===== src/rtl/flash_sched.sv =====
// rtl/flash_sched.sv - shares the SPI config flash between two read requesters and the JTAG bridge
// Issues reads to flash_read, tracks completion through its cs_b, and grants JTAG the pins only between reads.
module flash_sched #(
  parameter int ADDR_W     = 24,
  parameter int LEN_W      = 13,
  parameter int START_WAIT = 4,
  parameter int TIMEOUT_W  = 20
) (
  input  logic              clk,
  input  logic              rst,
  input  logic              req0,
  input  logic              req1,
  input  logic [ADDR_W-1:0] addr0,
  input  logic [ADDR_W-1:0] addr1,
  input  logic [LEN_W-1:0]  len0,
  input  logic [LEN_W-1:0]  len1,
  output logic              ack0,
  output logic              ack1,
  output logic              done0,
  output logic              done1,
  output logic              err,
  input  logic              jtag_req,
  output logic              jtag_gnt,
  output logic              spi_sel,
  output logic              fr_trigger,
  output logic [ADDR_W-1:0] fr_addr,
  output logic [LEN_W-1:0]  fr_len,
  input  logic              fr_cs_b,
  output logic              busy
);

  localparam int SC_W = $clog2(START_WAIT + 1);

  typedef enum logic [2:0] {
    S_IDLE, S_LAUNCH, S_WAIT_START, S_BUSY, S_JTAG, S_GUARD
  } state_t;

  state_t            state_q, state_d;
  logic              rr_q, rr_d;
  logic              cur_q, cur_d;
  logic [ADDR_W-1:0] addr_q, addr_d;
  logic [LEN_W-1:0]  len_q, len_d;
  logic [SC_W-1:0]   start_cnt_q, start_cnt_d;
  logic [TIMEOUT_W-1:0] wd_q, wd_d;
  logic              guard_q, guard_d;
  logic              done0_q, done0_d;
  logic              done1_q, done1_d;
  logic              err_q, err_d;
  logic              spi_sel_q, spi_sel_d;
  logic              jtag_gnt_q, jtag_gnt_d;

  logic              pick1, ack0_c, ack1_c, finish, fail;
  logic [ADDR_W-1:0] sel_addr;
  logic [LEN_W-1:0]  sel_len;

  always_comb begin
    // rr_q holds the requester served last; on a tie the other one wins
    pick1       = req1 & (~req0 | ~rr_q);
    sel_addr    = pick1 ? addr1 : addr0;
    sel_len     = pick1 ? len1 : len0;
    state_d     = state_q;
    rr_d        = rr_q;
    cur_d       = cur_q;
    addr_d      = addr_q;
    len_d       = len_q;
    start_cnt_d = start_cnt_q;
    wd_d        = wd_q;
    guard_d     = guard_q;
    done0_d     = 1'b0;
    done1_d     = 1'b0;
    err_d       = 1'b0;
    ack0_c      = 1'b0;
    ack1_c      = 1'b0;
    finish      = 1'b0;
    fail        = 1'b0;
    case (state_q)
      S_IDLE: begin
        if (jtag_req) begin
          state_d = S_JTAG;
        end else if (req0 | req1) begin
          ack0_c = ~pick1;
          ack1_c = pick1;
          cur_d  = pick1;
          if (sel_len != '0) begin
            addr_d  = sel_addr;
            len_d   = sel_len;
            state_d = S_LAUNCH;
          end else begin
            done0_d = ~pick1;
            done1_d = pick1;
            rr_d    = pick1;
          end
        end
      end
      S_LAUNCH: begin
        start_cnt_d = '0;
        wd_d        = '0;
        state_d     = S_WAIT_START;
      end
      S_WAIT_START: begin
        if (!fr_cs_b) begin
          state_d = S_BUSY;
        end else if (start_cnt_q == SC_W'(START_WAIT - 1)) begin
          finish = 1'b1;
          fail   = 1'b1;
        end else begin
          start_cnt_d = start_cnt_q + SC_W'(1);
        end
      end
      S_BUSY: begin
        if (fr_cs_b) begin
          finish = 1'b1;
        end else if (wd_q == {TIMEOUT_W{1'b1}}) begin
          finish = 1'b1;
          fail   = 1'b1;
        end else begin
          wd_d = wd_q + TIMEOUT_W'(1);
        end
      end
      S_JTAG: begin
        guard_d = 1'b0;
        if (!jtag_req) state_d = S_GUARD;
      end
      S_GUARD: begin
        if (guard_q) state_d = S_IDLE;
        else         guard_d = 1'b1;
      end
      default: state_d = S_IDLE;
    endcase
    if (finish) begin
      state_d = S_IDLE;
      rr_d    = cur_q;
      done0_d = ~cur_q;
      done1_d = cur_q;
      err_d   = fail;
    end
    spi_sel_d  = (state_d == S_JTAG);
    jtag_gnt_d = (state_d == S_JTAG);
  end

  always_ff @(posedge clk or posedge rst) begin
    if (rst) begin
      state_q     <= S_IDLE;
      rr_q        <= 1'b1;
      cur_q       <= 1'b0;
      addr_q      <= '0;
      len_q       <= '0;
      start_cnt_q <= '0;
      wd_q        <= '0;
      guard_q     <= 1'b0;
      done0_q     <= 1'b0;
      done1_q     <= 1'b0;
      err_q       <= 1'b0;
      spi_sel_q   <= 1'b0;
      jtag_gnt_q  <= 1'b0;
    end else begin
      state_q     <= state_d;
      rr_q        <= rr_d;
      cur_q       <= cur_d;
      addr_q      <= addr_d;
      len_q       <= len_d;
      start_cnt_q <= start_cnt_d;
      wd_q        <= wd_d;
      guard_q     <= guard_d;
      done0_q     <= done0_d;
      done1_q     <= done1_d;
      err_q       <= err_d;
      spi_sel_q   <= spi_sel_d;
      jtag_gnt_q  <= jtag_gnt_d;
    end
  end

  // acks are combinational from IDLE; hold them off while reset is asserted
  assign ack0       = ack0_c & ~rst;
  assign ack1       = ack1_c & ~rst;
  assign done0      = done0_q;
  assign done1      = done1_q;
  assign err        = err_q;
  assign jtag_gnt   = jtag_gnt_q;
  assign spi_sel    = spi_sel_q;
  assign fr_trigger = (state_q == S_LAUNCH);
  assign fr_addr    = addr_q;
  assign fr_len     = len_q;
  assign busy       = (state_q != S_IDLE);

endmodule

===== config.mk =====
export PLATFORM = ihp-sg13g2
export DESIGN_NAME = flash_sched
export DESIGN_NICKNAME = d
export VERILOG_FILES = /design/src/rtl/flash_sched.sv
export SDC_FILE = /design/constraint.sdc
export NUM_CORES = 1
export LEC_CHECK = 0
export ABC_AREA = 1
export BUFFER_PORTS_ARGS = -buffer_cell sg13g2_buf_4
export CORE_ASPECT_RATIO = 0.6
export CORE_UTILIZATION = 26
export DETAILED_ROUTE_END_ITERATION = 8
export PLACE_DENSITY = 0.52
export SLEW_MARGIN = 0
export SYNTH_ARGS = -nofsm -noshare
export SYNTH_HDL_FRONTEND = slang
export SYNTH_SLANG_ARGS = --single-unit
export TNS_END_PERCENT = 100

===== constraint.sdc =====
create_clock -name clk -period 2.1 [get_ports clk]
set_clock_uncertainty 0.1 [all_clocks]
set_input_delay 0.42 -clock clk [delete_from_list [all_inputs] [get_ports clk]]
set_output_delay 0.42 -clock clk [all_outputs]
set_load 0.01 [all_outputs]

==> results of run 1 <==
[flip-flops by register name (all words and copies together) (netlist names)]
signal and cells:
fr_addr 24, rr_q 1, wd_q 20, guard_q 1
cur_q 1, start_cnt_q 3, jtag_gnt 1, state_q 3
done0 1, err 1, fr_len 13, done1 1
[through the flow]
step	instances	utilization	hold WS, ns	power, mW	setup TNS, ns
finish	644	0.3949	0.1768	5.633	0
global route	644	0.3949	0.1748	5.922	-3.215
CTS	640	0.3899	0.1780	5.681	0
detailed placement	613	0.3574	0.1700	4.022	-0.2376
global placement	613	0.3574	0.1696	3.999	0
floorplan	444	-	0.1537	3.168	0
[power groups by stage]
| stage | Combinational, mW | Sequential (mW) | Clock, mW |
|---|---|---|---|
| 2_1_floorplan | 0.577 | 2.59 | 0 |
| 3_3_place_gp | 1.43 | 2.57 | 0 |
| 3_5_place_dp | 1.45 | 2.57 | 0 |
| 4_1_cts | 1.46 | 2.56 | 1.66 |
| 5_1_grt | 1.61 | 2.60 | 1.72 |
| 6_report | 1.45 | 2.56 | 1.63 |
[logic make-up after synthesis]
family / count (synthesis) / synth area share
buffers and inverters: 61 / 0.06279
and+or+nand+nor: 225 / 0.2888
DFF: 70 / 0.5228
muxes: 2 / 0.005533
xor gates and xnor gates: 1 / 0.002213
AOI/OAI and AO/OA: 85 / 0.1178
[per-layer routing]
metal	track usage	up-vias	part of all wire	wire length, um
Metal1	-	1892	-	-
Metal2	0.1377	1595	0.51	8377
Metal3	0.1006	62	0.47	7795
Metal4	0.002420	2	0.021	352
Metal5	0	-	0.00073	12
[how the worst max path moves through the flow]
stage           endpoint    start  slack (ns)  depth (start not counted)
2_1_floorplan   wd_q[19]  wd_q[0]        0.02                         16
3_3_place_gp   fr_len[8]     req0        0.01                         14
3_5_place_dp   fr_len[8]     req0       -0.06                         14
4_1_cts          wd_q[2]  wd_q[0]        0.05                         15
5_1_grt             rr_q  wd_q[0]       -0.15                         15
6_report         wd_q[2]  wd_q[2]        0.11                         15
[cell usage in the layout, fill, tap and decap left out]
cell type,Yosys,routed
sg13g2_buf_4,1,128
sg13g2_nand2_1,98,83
sg13g2_o21ai_1,78,78
sg13g2_dfrbpq_1,70,68
sg13g2_buf_1,19,49
sg13g2_inv_1,39,48
sg13g2_nand2b_1,47,47
sg13g2_nor2_1,24,23
sg13g2_nand2_2,5,20
sg13g2_nand4_1,17,17
sg13g2_buf_16,0,16
sg13g2_nand3_1,14,14
sg13g2_buf_8,2,12
sg13g2_nor3_1,9,9
sg13g2_buf_2,0,7
sg13g2_a21oi_1,6,6
sg13g2_nor2b_1,6,5
sg13g2_nor3_2,4,4
sg13g2_mux2_1,2,2
sg13g2_dfrbpq_2,0,2
sg13g2_inv_2,0,1
sg13g2_xnor2_1,1,1
sg13g2_or4_1,1,1
sg13g2_nor2_2,0,1
sg13g2_nor2b_2,0,1
sg13g2_a22oi_1,1,1
[worst reg2reg max path: stages (launching register included)]
cell,delay [ns]
sg13g2_dfrbpq_1,0.21
sg13g2_inv_2,0.05
sg13g2_nor3_2,0.10
sg13g2_nand4_1,0.17
sg13g2_nor3_2,0.13
sg13g2_nand4_1,0.19
sg13g2_nor3_2,0.12
sg13g2_nand3_1,0.16
sg13g2_nor3_2,0.12
sg13g2_nand3_1,0.14
sg13g2_nand2_2,0.05
sg13g2_nand2_2,0.07
sg13g2_nand2_2,0.09
sg13g2_buf_8,0.11
sg13g2_nand2_2,0.05
sg13g2_nand2_1,0.03
[final cells by class]
type | count | area [um^2]
fill | 1579 | 14970
sequential | 70 | 3433
multi-input combinational | 313 | 2780
timing repair buffer | 195 | 2537
clock buffer | 17 | 749.3
inverter | 39 | 214.1
clock inverter | 10 | 54.43
[timing repair]
action,4_1_cts,5_1_grt
hold buffers,0,0
setup buffers,0,4
gates resized for setup,0,27
endpoints found under the setup margin,0,28
==> Flow_metrics.wiki, run 1 <==
{| class="wikitable"
! Metric !! Value
|-
| Status || complete, but fails checks
|-
| Violations in the final reports || max-fanout violations
|-
| Cell leakage power || 1007 nW
|-
| Full die area || 37940 um^2
|-
| Register bit count reported by yosys || 70
|-
| Half-perimeter wire length after placement || 13.59 mm
|-
| Number of nets in the final layout || 716
|-
| Net count after synthesis || 524
|-
| CP delay by family, top || simple AND/OR/NAND/NOR gates
|-
| First drt pass iteration count || 4
|-
| Primary FF master, synth || sg13g2_dfrbpq_1
|-
| Grt total ovfl || 0
|-
| H-tree levels || 4
|-
| Number of standard cells after synthesis || 444
|-
| Synthesized cell area || 6559 um^2
|-
| Fraction of layout cells with a size suffix above 1 || 0.2981
|-
| R2r worst-path depth || 15
|-
| WHS Path Cells || 2
|-
| YS warnings || 1
|-
| Actual slew at the worst max-slew pin || between 0.3 and 0.4 ns
|-
| Drc violations || 0
|-
| Peak per-stage delay on the critical path || 0.21 ns
|-
| Switch share || 0.2363
|-
| Sequential cell fraction of total power || 0.454
|-
| Sequential element share of the synthesized area || 0.5228
|-
| Tapcell count || 0
|-
| Number of global-route vias before repair || roughly 3700
|-
| Global routing usage summed across all routing layers || 0.05900
|-
| WS Path Type || register to register
|-
| Max_cap viols || 0
|-
| Worst Hold End || start_cnt_q[2]
|-
| Vias || around 3600
|-
| Drt first-iter violations || 130
|-
| Switching power || between 1 and 1.5 mW
|-
| Place WS || -0.05673 ns
|-
| Final min period || 1.995 ns
|-
| Clock tree from TritonCTS || built
|-
| Min setup slack post-route || 0.1054 ns
|-
| Pin count of the biggest net entering global routing || 17
|-
| Buffer cell driving the clock tree root || sg13g2_buf_8
|-
| Cell-by-cell trace of the critical path || inv_2, nor3_2, nand4_1, nor3_2, nand4_1, nor3_2, nand3_1, nor3_2, nand3_1, nand2_2, nand2_2, nand2_2, buf_8, nand2_2, nand2_1
|-
| Share of the clock period used by the worst path after layout || 0.9498
|-
| Avg Synthesized Cell Area || between 10 and 15 um^2
|-
| Clock buffers created by TritonCTS || 17
|-
| Clock latency on the worst-skew pair || 0.29 ns
|-
| Initial antenna violation count || 0
|-
| Number of endpoints failing setup at the final stage || 0
|-
| RePlAce Congestion || 0.5247
|-
| Number of max-slew violations in the final report || 0
|-
| Ports || 126
|-
| Slack of the worst reg-to-reg path || 0.11 ns
|-
| Pwr/cell area || slightly below 600 nW/um^2
|-
| Clock share of power || 0.289
|-
| Post-DP Area || 8840 um^2
|-
| Arrival time at the worst endpoint || 2.07 ns
|-
| Kind of start point of the critical path || register
|-
| Int Pwr || 4.301 mW
|-
| Hold violation total from the final report || 0
|-
| RSZ-0062 raised after global routing || true
|-
| Part of the total power dissipated in combinational logic || 0.257
|-
| Source of the worst hold timing path || start_cnt_q[2]
|-
| Area of the placeable core || between 20000 and 25000 um^2
|-
| First-pass GRT wire length || approximately 25 mm
|-
| Synthesis-to-finish area growth || 48.91%
|-
| Num rows || 32
|-
| Antenna diode count || 0
|-
| Number of buffer and inverter instances along the worst setup path || 2
|-
| Starting Density || 0.2652
|-
| Aggregate routed wire length || 16.54 mm
|-
| Pins over their fanout limit || 1
|-
| Slew headroom || 0.8745
|-
| Wirelength per Cell || 25.68 um
|-
| Class of the most critical hold timing path || register to register
|-
| Endpoint of the worst register-to-register path || wd_q[2]
|-
| Non-Filler Cell Area, Final || ~9800 um^2
|-
| Yosys cell types || 20
|-
| Beginning of the worst register-to-register path || wd_q[2]
|-
| Share of Yosys cell area claimed by the top area cell type || 0.5228
|-
| Highest-delay cell along the critical path || sg13g2_dfrbpq_1
|-
| Peak Freq || 501.4 MHz
|-
| Top cell type by total area after synthesis || sg13g2_dfrbpq_1
|-
| Commonest cells post-synth || 98 x sg13g2_nand2_1, 78 x sg13g2_o21ai_1, 70 x sg13g2_dfrbpq_1, 47 x sg13g2_nand2b_1, 39 x sg13g2_inv_1
|-
| Element type at the critical path end || register
|-
| Critical Path Fanout Max || 8
|-
| Worst endpoint required time || 2.17 ns
|-
| Die height || 158.0 um
|-
| Maximum resistive drop on vdd || 10830 uV
|-
| Width of the die || 240.1 um
|-
| Clock transition at the registers of the reported paths || approximately 0.030 ns
|-
| Via density || 5.514
|-
| Sinks on the clock net || 70
|-
| Most instantiated library cell after synthesis || sg13g2_nand2_1
|-
| Number of nets with antenna violations after routing || 0
|-
| Port Buf Inserts || 125
|-
| Max Buffers Root-to-Sink || 2
|-
| Main area contributors after synthesis || sg13g2_dfrbpq_1 52%, sg13g2_nand2_1 11%, sg13g2_o21ai_1 11%, sg13g2_nand2b_1 6.5%, sg13g2_inv_1 3.2%
|}
(Power assumes the default switching activity.)
==> inputs of run 2 (changes only) <==
--- a/config.mk
+++ b/config.mk
@@ -10,7 +10,7 @@
 export CORE_ASPECT_RATIO = 0.6
 export CORE_UTILIZATION = 26
 export DETAILED_ROUTE_END_ITERATION = 8
-export PLACE_DENSITY = 0.52
+export PLACE_DENSITY_LB_ADDON = 0.25
 export SLEW_MARGIN = 0
 export SYNTH_ARGS = -nofsm -noshare
 export SYNTH_HDL_FRONTEND = slang
==> constraint.sdc (replaced) <==
create_clock -name clk -period 2 [get_ports clk]
set_clock_uncertainty 0.1 [all_clocks]
set_input_delay 0.4 -clock clk [delete_from_list [all_inputs] [get_ports clk]]
set_output_delay 0.4 -clock clk [all_outputs]
set_load 0.01 [all_outputs]
==> Flow_metrics.wiki, run 2 (same netlist as run 1, synthesis figures left out) <==
{| class="wikitable"
! Metric !! Value
|-
| Full die area || 37940 um^2 (unchanged)
|-
| Cell-by-cell trace of the critical path || nand2_2, nor3_2, buf_1, nand4_1, nor3_2, nand4_1, nor3_2, nand3_1, nor3_2, nand3_1, nand2_2, nand2_2, nand2_2, buf_8, nand2_2, nand2_2
|-
| Number of nets with antenna violations after routing || 0 (unchanged)
|-
| H-tree levels || 4 (unchanged)
|-
| Placed Cells incl. Taps || 626 (+2.1%)
|-
| Pin count of the biggest net entering global routing || 17 (unchanged)
|-
| Actual slew at the worst max-slew pin || 0.2597 ns (-0.05506 ns)
|-
| Worst endpoint required time || 2.07 ns (-0.10 ns)
|-
| Tapcell count || 0 (unchanged)
|-
| Highest-count cells in the layout ignoring fill and taps || 131 x sg13g2_buf_4, 98 x sg13g2_buf_1, 78 x sg13g2_o21ai_1, 68 x sg13g2_nand2_1, 68 x sg13g2_dfrbpq_1
|-
| Number of buffer and inverter instances along the worst setup path || 2 (unchanged)
|-
| Max_cap viols || 0 (unchanged)
|-
| Starting Density || 0.2652 (unchanged)
|-
| Critical Path Fanout Max || 6 (-2)
|-
| Number of global-route vias before repair || 3999 (+6.8%)
|-
| Half-perimeter wire length after placement || 13.90 mm (+2.4%)
|-
| Switching power || 1.418 mW (+6.6%)
|-
| Die height || 158.0 um (unchanged)
|-
| CP delay by family, top || simple AND/OR/NAND/NOR gates
|-
| Via density || 5.375 (-2.5%)
|-
| Number of max-slew violations in the final report || 0 (unchanged)
|-
| Area of the placeable core || 24730 um^2 (unchanged)
|-
| Buffer cell driving the clock tree root || sg13g2_buf_8
|-
| Final min period || 2.198 ns (+0.2029 ns)
|-
| Port Buf Inserts || 125 (unchanged)
|-
| Kind of start point of the critical path || register
|-
| Max Buffers Root-to-Sink || 2 (unchanged)
|-
| Clock transition at the registers of the reported paths || 0.03 ns (about the same)
|-
| Synthesis-to-finish area growth || 55.88%
|-
| Ports || 126 (unchanged)
|-
| Leading cell type in the layout, fill and taps excluded || sg13g2_buf_4
|-
| Wirelength per Cell || 25.04 um (-2.5%)
|-
| Initial antenna violation count || 0 (unchanged)
|-
| Min setup slack post-route || -0.1975 ns (-0.3029 ns)
|-
| Clock tree from TritonCTS || built
|-
| Number of endpoints failing setup at the final stage || 27 (+27)
|-
| Element type at the critical path end || register
|-
| Width of the die || 240.1 um (unchanged)
|-
| Antenna diode count || 0 (unchanged)
|-
| Sinks on the clock net || 70 (unchanged)
|-
| Status || complete, but fails checks
|-
| Peak per-stage delay on the critical path || 0.20 ns (about the same)
|-
| RePlAce Congestion || 0.4847 (-7.6%)
|-
| First-pass GRT wire length || 26.81 mm (+7.6%)
|-
| RSZ-0062 raised after global routing || true
|-
| Int Pwr || 4.539 mW (+5.5%)
|-
| Cts hold-fix bufs || 0 (unchanged)
|-
| Highest-delay cell along the critical path || sg13g2_nand4_1
|-
| Vias || 3752 (+5.7%)
|-
| Slew headroom || 0.8964 (+0.02196)
|-
| Drc violations || 0 (unchanged)
|-
| Number of flip-flops under the largest register name || 24 (unchanged)
|-
| Worst hold-check slack || 0.1799 ns (+0.003055 ns)
|-
| Violations in the final reports || max-fanout violations, negative setup slack
|-
| Part of the total power dissipated in combinational logic || 0.265 (+0.008)
|-
| Cell leakage power || 984.7 nW (-2.3%)
|-
| Clock share of power || 0.285 (-0.004)
|-
| Num rows || 32 (unchanged)
|-
| Arrival time at the worst endpoint || 2.26 ns (+0.19 ns)
|-
| Fraction of layout cells with a size suffix above 1 || 0.3080 (+0.009886)
|-
| Number of nets in the final layout || 770 (+7.5%)
|-
| Drt first-iter violations || 158 (+22%)
|-
| Switch share || 0.2380 (+0.001740)
|-
| WS Path Type || register to register
|-
| Clock latency on the worst-skew pair || 0.29 ns (about the same)
|-
| Global routing usage summed across all routing layers || 0.06328 (+0.004290)
|-
| Hold violation total from the final report || 0 (unchanged)
|-
| First drt pass iteration count || 4 (unchanged)
|-
| Peak Freq || 455.1 MHz (-9.2%)
|-
| Pwr/cell area || 582.8 nW/um^2 (+1.1%)
|-
| Clock buffers created by TritonCTS || 17 (unchanged)
|-
| Non-filler cells in the finished layout || 698 (+8.4%)
|-
| Crit path top cell by count || sg13g2_nand2_2
|-
| Class of the most critical hold timing path || register to register
|-
| Grt total ovfl || 0 (unchanged)
|-
| Aggregate routed wire length || 17.48 mm (+5.7%)
|-
| Share of the clock period used by the worst path after layout || 1.099 (+0.1490)
|-
| Maximum resistive drop on vdd || 20910 uV (+93%)
|-
| Sequential cell fraction of total power || 0.450 (-0.004)
|-
| Fillcell total || 1559 (-1.3%)
|-
| Pins over their fanout limit || 1 (unchanged)
|}
## run 2: worst min-delay path, delay by kind of cell (launching register included)
family | cells | cell delay [ns]
flip-flops | 1 | 0.16
AND/OR/NAND/NOR | 1 | 0.04
buffers and inverters | 1 | 0.04
## run 2: layout make-up
class	instances	area, um^2	share of cell area
Timing Repair Buffer	249	2925	0.2861
Inverter	39	215.9	0.02112
Sequential cell	70	3433	0.3358
Clock buffer	17	749.3	0.07329
Clock inverter	10	54.43	0.005324
Multi-Input combinational cell	313	2847	0.2784
## run 2: worst paths after layout
| check | startpoint | endpoint | slack, ns | depth (start not counted) |
|---|---|---|---|---|
| max | wd_q[0] | wd_q[13] | -0.20 | 16 |
| min | start_cnt_q[2] | start_cnt_q[2] | 0.18 | 2 |
| max reg2reg | wd_q[0] | wd_q[13] | -0.20 | 16 |
| min reg2reg | start_cnt_q[2] | start_cnt_q[2] | 0.18 | 2 |
| max in group asynchronous | rst | fr_len[5] | 0.98 | 4 |
| min in group asynchronous | rst | done1 | 0.35 | 2 |
## run 2: what timing repair did
| action | CTS | global route |
|---|---|---|
| setup buffers | 47 | 5 |
| pin swaps | 2 | 10 |
| endpoints found under the setup margin | 19 | 37 |
| endpoints found under the hold margin | 0 | 0 |
| resized for setup | 20 | 28 |
## run 2: power by group through the flow
stage                     Combinational, mW  Clock, mW  Sequential, mW
after detailed placement               1.54          0            2.70
after CTS                              1.56       1.73            2.68
after global routing                   1.75       1.79            2.72
after global placement                 1.51          0            2.69
after floorplan                       0.607          0            2.72
final                                  1.58       1.70            2.68
## run 2: per-layer routing
metal | track usage | vias up | share of wire | routed length, um
Metal5 | 0 | - | 0 | 0
Metal4 | 0.002178 | 0 | 0.030 | 521
Metal3 | 0.09947 | 78 | 0.43 | 7440
Metal2 | 0.1596 | 1669 | 0.54 | 9514
Metal1 | - | 2005 | - | -
## run 2: metrics by stage
| stage | setup slack (ns) | cell area [um^2] | power, mW | setup TNS [ns] | util |
|---|---|---|---|---|---|
| finish | -0.1975 | 10220 | 5.959 | -4.610 | 0.4134 |
| global placement | -0.1177 | 8900 | 4.203 | -3.102 | 0.3598 |
| detailed placement | -0.3082 | 8914 | 4.233 | -7.121 | 0.3604 |
| floorplan | -0.07912 | 6563 | 3.327 | -1.537 | - |
| CTS | -0.05800 | 10120 | 5.980 | -0.8093 | 0.4093 |
| global route | -0.3519 | 10220 | 6.267 | -8.791 | 0.4134 |
==> inputs of run 3 (changes only) <==
--- a/config.mk
+++ b/config.mk
@@ -5,7 +5,6 @@
 export SDC_FILE = /design/constraint.sdc
 export NUM_CORES = 1
 export LEC_CHECK = 0
-export ABC_AREA = 1
 export BUFFER_PORTS_ARGS = -buffer_cell sg13g2_buf_4
 export CORE_ASPECT_RATIO = 0.6
 export CORE_UTILIZATION = 26
==> Flow_metrics.wiki, run 3 <==
{| class="wikitable"
! Metric !! Value
|-
| Status || complete, but fails checks
|-
| Violations in the final reports || max-fanout violations
|-
| Clock buffers created by TritonCTS || 17 (unchanged)
|-
| Die height || 159.0 um (+0.60%)
|-
| CP Launch Point || state_q[2]
|-
| Share of Yosys cell area claimed by the top area cell type || 0.5149 (-0.007967)
|-
| Largest family of logic cells by synthesized area || multiplexers
|-
| Fillcell total || 1559 (unchanged)
|-
| Switching power || 1.387 mW (-2.2%)
|-
| Net count after synthesis || 425 (-19%)
|-
| Starting Density || 0.2674 (+0.002225)
|-
| H-tree levels || 4 (unchanged)
|-
| Xor and xnor fraction of the mapped netlist area || 0.004359 (+0.002146)
|-
| Max_cap viols || 0 (unchanged)
|-
| Post-synthesis share of cell area spent on and, or, nand and nor gates || 0.1689 (-0.1199)
|-
| Max Buffers Root-to-Sink || 2 (unchanged)
|-
| Commonest cells post-synth || 79 x sg13g2_mux2_1, 70 x sg13g2_dfrbpq_1, 21 x sg13g2_nor2_1, 21 x sg13g2_o21ai_1, 19 x sg13g2_nand2_1
|-
| Summed negative setup slack over all endpoints || 0 ns (+4.610 ns)
|-
| Non-filler cells in the finished layout || 521 (-25%)
|-
| Aggregate routed wire length || 16.17 mm (-7.5%)
|-
| Number of standard cells after synthesis || 345 (-22%)
|-
| Main area contributors after synthesis || sg13g2_dfrbpq_1 51%, sg13g2_mux2_1 22%, sg13g2_o21ai_1 2.9%, sg13g2_nor2_1 2.3%, sg13g2_nand2_1 2.1%
|-
| Source of the worst hold timing path || start_cnt_q[2]
|-
| Slack of the worst reg-to-reg path || 0.33 ns (+0.53 ns)
|-
| Sinks on the clock net || 70 (unchanged)
|-
| Portion of netlist area occupied by mux cells || 0.2152 (+0.2097)
|-
| Pwr/cell area || 652.6 nW/um^2 (+12%)
|-
| Endpoint of the worst register-to-register path || wd_q[8]
|-
| Initial antenna violation count || 0 (unchanged)
|-
| Number of flip-flops under the largest register name || 24 (unchanged)
|-
| Total setup buffers inserted after CTS || 0 (-100%)
|-
| Clock tree from TritonCTS || built
|-
| Leading cell type in the layout, fill and taps excluded || sg13g2_buf_4
|-
| Slew headroom || 0.8514 (-0.04504)
|-
| Number of max-slew violations in the final report || 0 (unchanged)
|-
| Number of global-route vias before repair || 3547 (-11%)
|-
| Int Pwr || 4.802 mW (+5.8%)
|-
| First-pass GRT wire length || 24.99 mm (-6.8%)
|-
| Sequential element share of the synthesized area || 0.5149 (-0.007967)
|-
| Antenna diode count || 0 (unchanged)
|-
| YS warnings || 1 (unchanged)
|-
| Cell leakage power || 1037 nW (+5.3%)
|-
| Width of the die || 241.6 um (+0.66%)
|-
| Sequential cell fraction of total power || 0.461 (+0.011)
|-
| Grt total ovfl || 0 (unchanged)
|-
| Drt first-iter violations || 139 (-12%)
|-
| Vias || 3105 (-17%)
|-
| Critical Path Fanout Max || 5 (-1)
|-
| Area of the placeable core || 24910 um^2 (+0.70%)
|-
| Port Buf Inserts || 125 (unchanged)
|-
| Pin count of the biggest net entering global routing || 17 (unchanged)
|-
| Clock latency on the worst-skew pair || 0.29 ns (about the same)
|-
| Drc violations || 0 (unchanged)
|-
| Most instantiated library cell after synthesis || sg13g2_mux2_1
|-
| Primary FF master, synth || sg13g2_dfrbpq_1
|-
| Full die area || 38410 um^2 (+1.3%)
|-
| Share of the clock period used by the worst path after layout || 0.9232 (-0.1756)
|-
| Number of nets with antenna violations after routing || 0 (unchanged)
|-
| Worst endpoint required time || 1.50 ns (-0.57 ns)
|-
| Peak Freq || 541.6 MHz (+19%)
|-
| Actual slew at the worst max-slew pin || 0.3727 ns (+0.1129 ns)
|-
| Num rows || 32 (unchanged)
|-
| Pins over their fanout limit || 1 (unchanged)
|-
| Via density || 5.960 (+11%)
|-
| Highest-count cells in the layout ignoring fill and taps || 127 x sg13g2_buf_4, 79 x sg13g2_mux2_1, 70 x sg13g2_dfrbpq_1, 34 x sg13g2_buf_1, 22 x sg13g2_inv_1
|-
| Tapcell count || 0 (unchanged)
|-
| WHS Path Cells || 2 (unchanged)
|-
| RePlAce Congestion || 0.5511 (+14%)
|-
| R2r worst-path depth || 6 (-10)
|-
| Final min period || 1.846 ns (-0.3511 ns)
|-
| Cts hold-fix bufs || 0 (unchanged)
|-
| Placed Cells incl. Taps || 494 (-21%)
|-
| Buffer cell driving the clock tree root || sg13g2_buf_8
|-
| Number of endpoints failing setup at the final stage || 0 (-100%)
|-
| Wirelength per Cell || 31.03 um (+24%)
|-
| RSZ-0062 raised after global routing || false
|-
| First drt pass iteration count || 4 (unchanged)
|-
| Number of gates resized after CTS || 0 (-100%)
|-
| Global routing usage summed across all routing layers || 0.05798 (-0.005308)
|-
| Ports || 126 (unchanged)
|-
| Synthesized cell area || 6661 um^2 (+1.5%)
|-
| Synthesis-to-finish area growth || 42.41%
|-
| Element type at the critical path end || output port
|-
| Area fraction in compound gates after synthesis || 0.06754 (-0.05030)
|-
| Clock transition at the registers of the reported paths || 0.03 ns (about the same)
|-
| Finished Core Util || 0.3808 (-0.03254)
|-
| Kind of start point of the critical path || register
|-
| Number of nets in the final layout || 593 (-23%)
|-
| Hold violation total from the final report || 0 (unchanged)
|-
| Clock share of power || 0.276 (-0.009)
|-
| Yosys cell types || 27 (+35%)
|-
| Beginning of the worst register-to-register path || wd_q[0]
|-
| Half-perimeter wire length after placement || 13.55 mm (-2.6%)
|-
| Part of the total power dissipated in combinational logic || 0.263 (-0.002)
|-
| WS Path Type || register to output port
|-
| Top cell type by total area after synthesis || sg13g2_dfrbpq_1
|-
| Switch share || 0.2241 (-0.01386)
|-
| Maximum resistive drop on vdd || 7039 uV (-66%)
|-
| Overall power || 6.190 mW (+3.9%)
|-
| Register bit count reported by yosys || 70 (unchanged)
|-
| Class of the most critical hold timing path || register to register
|-
| Arrival time at the worst endpoint || 1.35 ns (-0.91 ns)
|-
| Fraction of layout cells with a size suffix above 1 || 0.2937 (-0.01436)
|-
| Avg Synthesized Cell Area || 19.31 um^2 (+31%)
|-
| Worst Hold End || start_cnt_q[2]
|}
-- run 3: cell types whose count changed after synthesis, moves of 8 or more --
cell             change
sg13g2_nand2b_1     -34
sg13g2_and2_1        +8
sg13g2_inv_1        -27
sg13g2_mux2_1       +77
sg13g2_nand2_1      -79
sg13g2_o21ai_1      -57
-- run 3: layout make-up --
class	instances	area (um^2)	area share
flip-flops and latches	70	3429	0.3615
multi-input cells	246	3037	0.3202
repair buffers	166	2150	0.2267
clock buffers	17	749.3	0.07900
inverters	12	65.32	0.006886
clock inverters	10	54.43	0.005738
-- run 3: power by group through the flow --
stage / clock (mW) / combinational, mW / sequential (mW)
global route: 1.81 / 1.79 / 2.91
finish: 1.71 / 1.63 / 2.85
floorplan: 0 / 0.763 / 2.88
global placement: 0 / 1.65 / 2.87
detailed placement: 0 / 1.66 / 2.88
CTS: 1.74 / 1.66 / 2.86
-- run 3: worst max-delay path, stage by stage (launching register included) --
cell	delay, ns
sg13g2_dfrbpq_1	0.20
sg13g2_nor4_1	0.26
sg13g2_o21ai_1	0.23
sg13g2_nand2b_1	0.18
sg13g2_nor2_1	0.08
sg13g2_buf_4	0.11
-- run 3: metal layers --
layer / GRT usage / up-vias / routed length [um]
Metal1: - / 1646 / -
Metal2: 0.1275 / 1434 / 7972
Metal3: 0.1053 / 25 / 8059
Metal4: 0.0007902 / 0 / 136
Metal5: 0 / - / 0
-- run 3: worst max path at each step --
stage,to,slack [ns]
finish,ack0,0.15
global route,ack0,0.002
CTS,ack0,0.14
detailed placement,fr_addr[13],0.16
global placement,ack0,0.22
floorplan,cur_q,0.07
-- run 3: cells by family (layout without fill, tap and decap cells) --
logic type,count (synthesis),count (layout)
XOR/XNOR,2,2
flip-flops,70,70
buffers and inverters,29,205
AND/OR/NAND/NOR,120,120
multiplexers,79,79
AO/OA/AOI/OAI,45,45
-- run 3: per-stage QoR --
stage          hold slack (ns)  worst slack [ns]  cell area [um^2]
2_1_floorplan           0.1625           0.07109              6661
3_3_place_gp            0.1765            0.2203              8682
3_5_place_dp            0.1889            0.1607              8682
4_1_cts                 0.2025            0.1406              9486
5_1_grt                 0.2227          0.002117              9486
6_report                0.2045            0.1536              9486
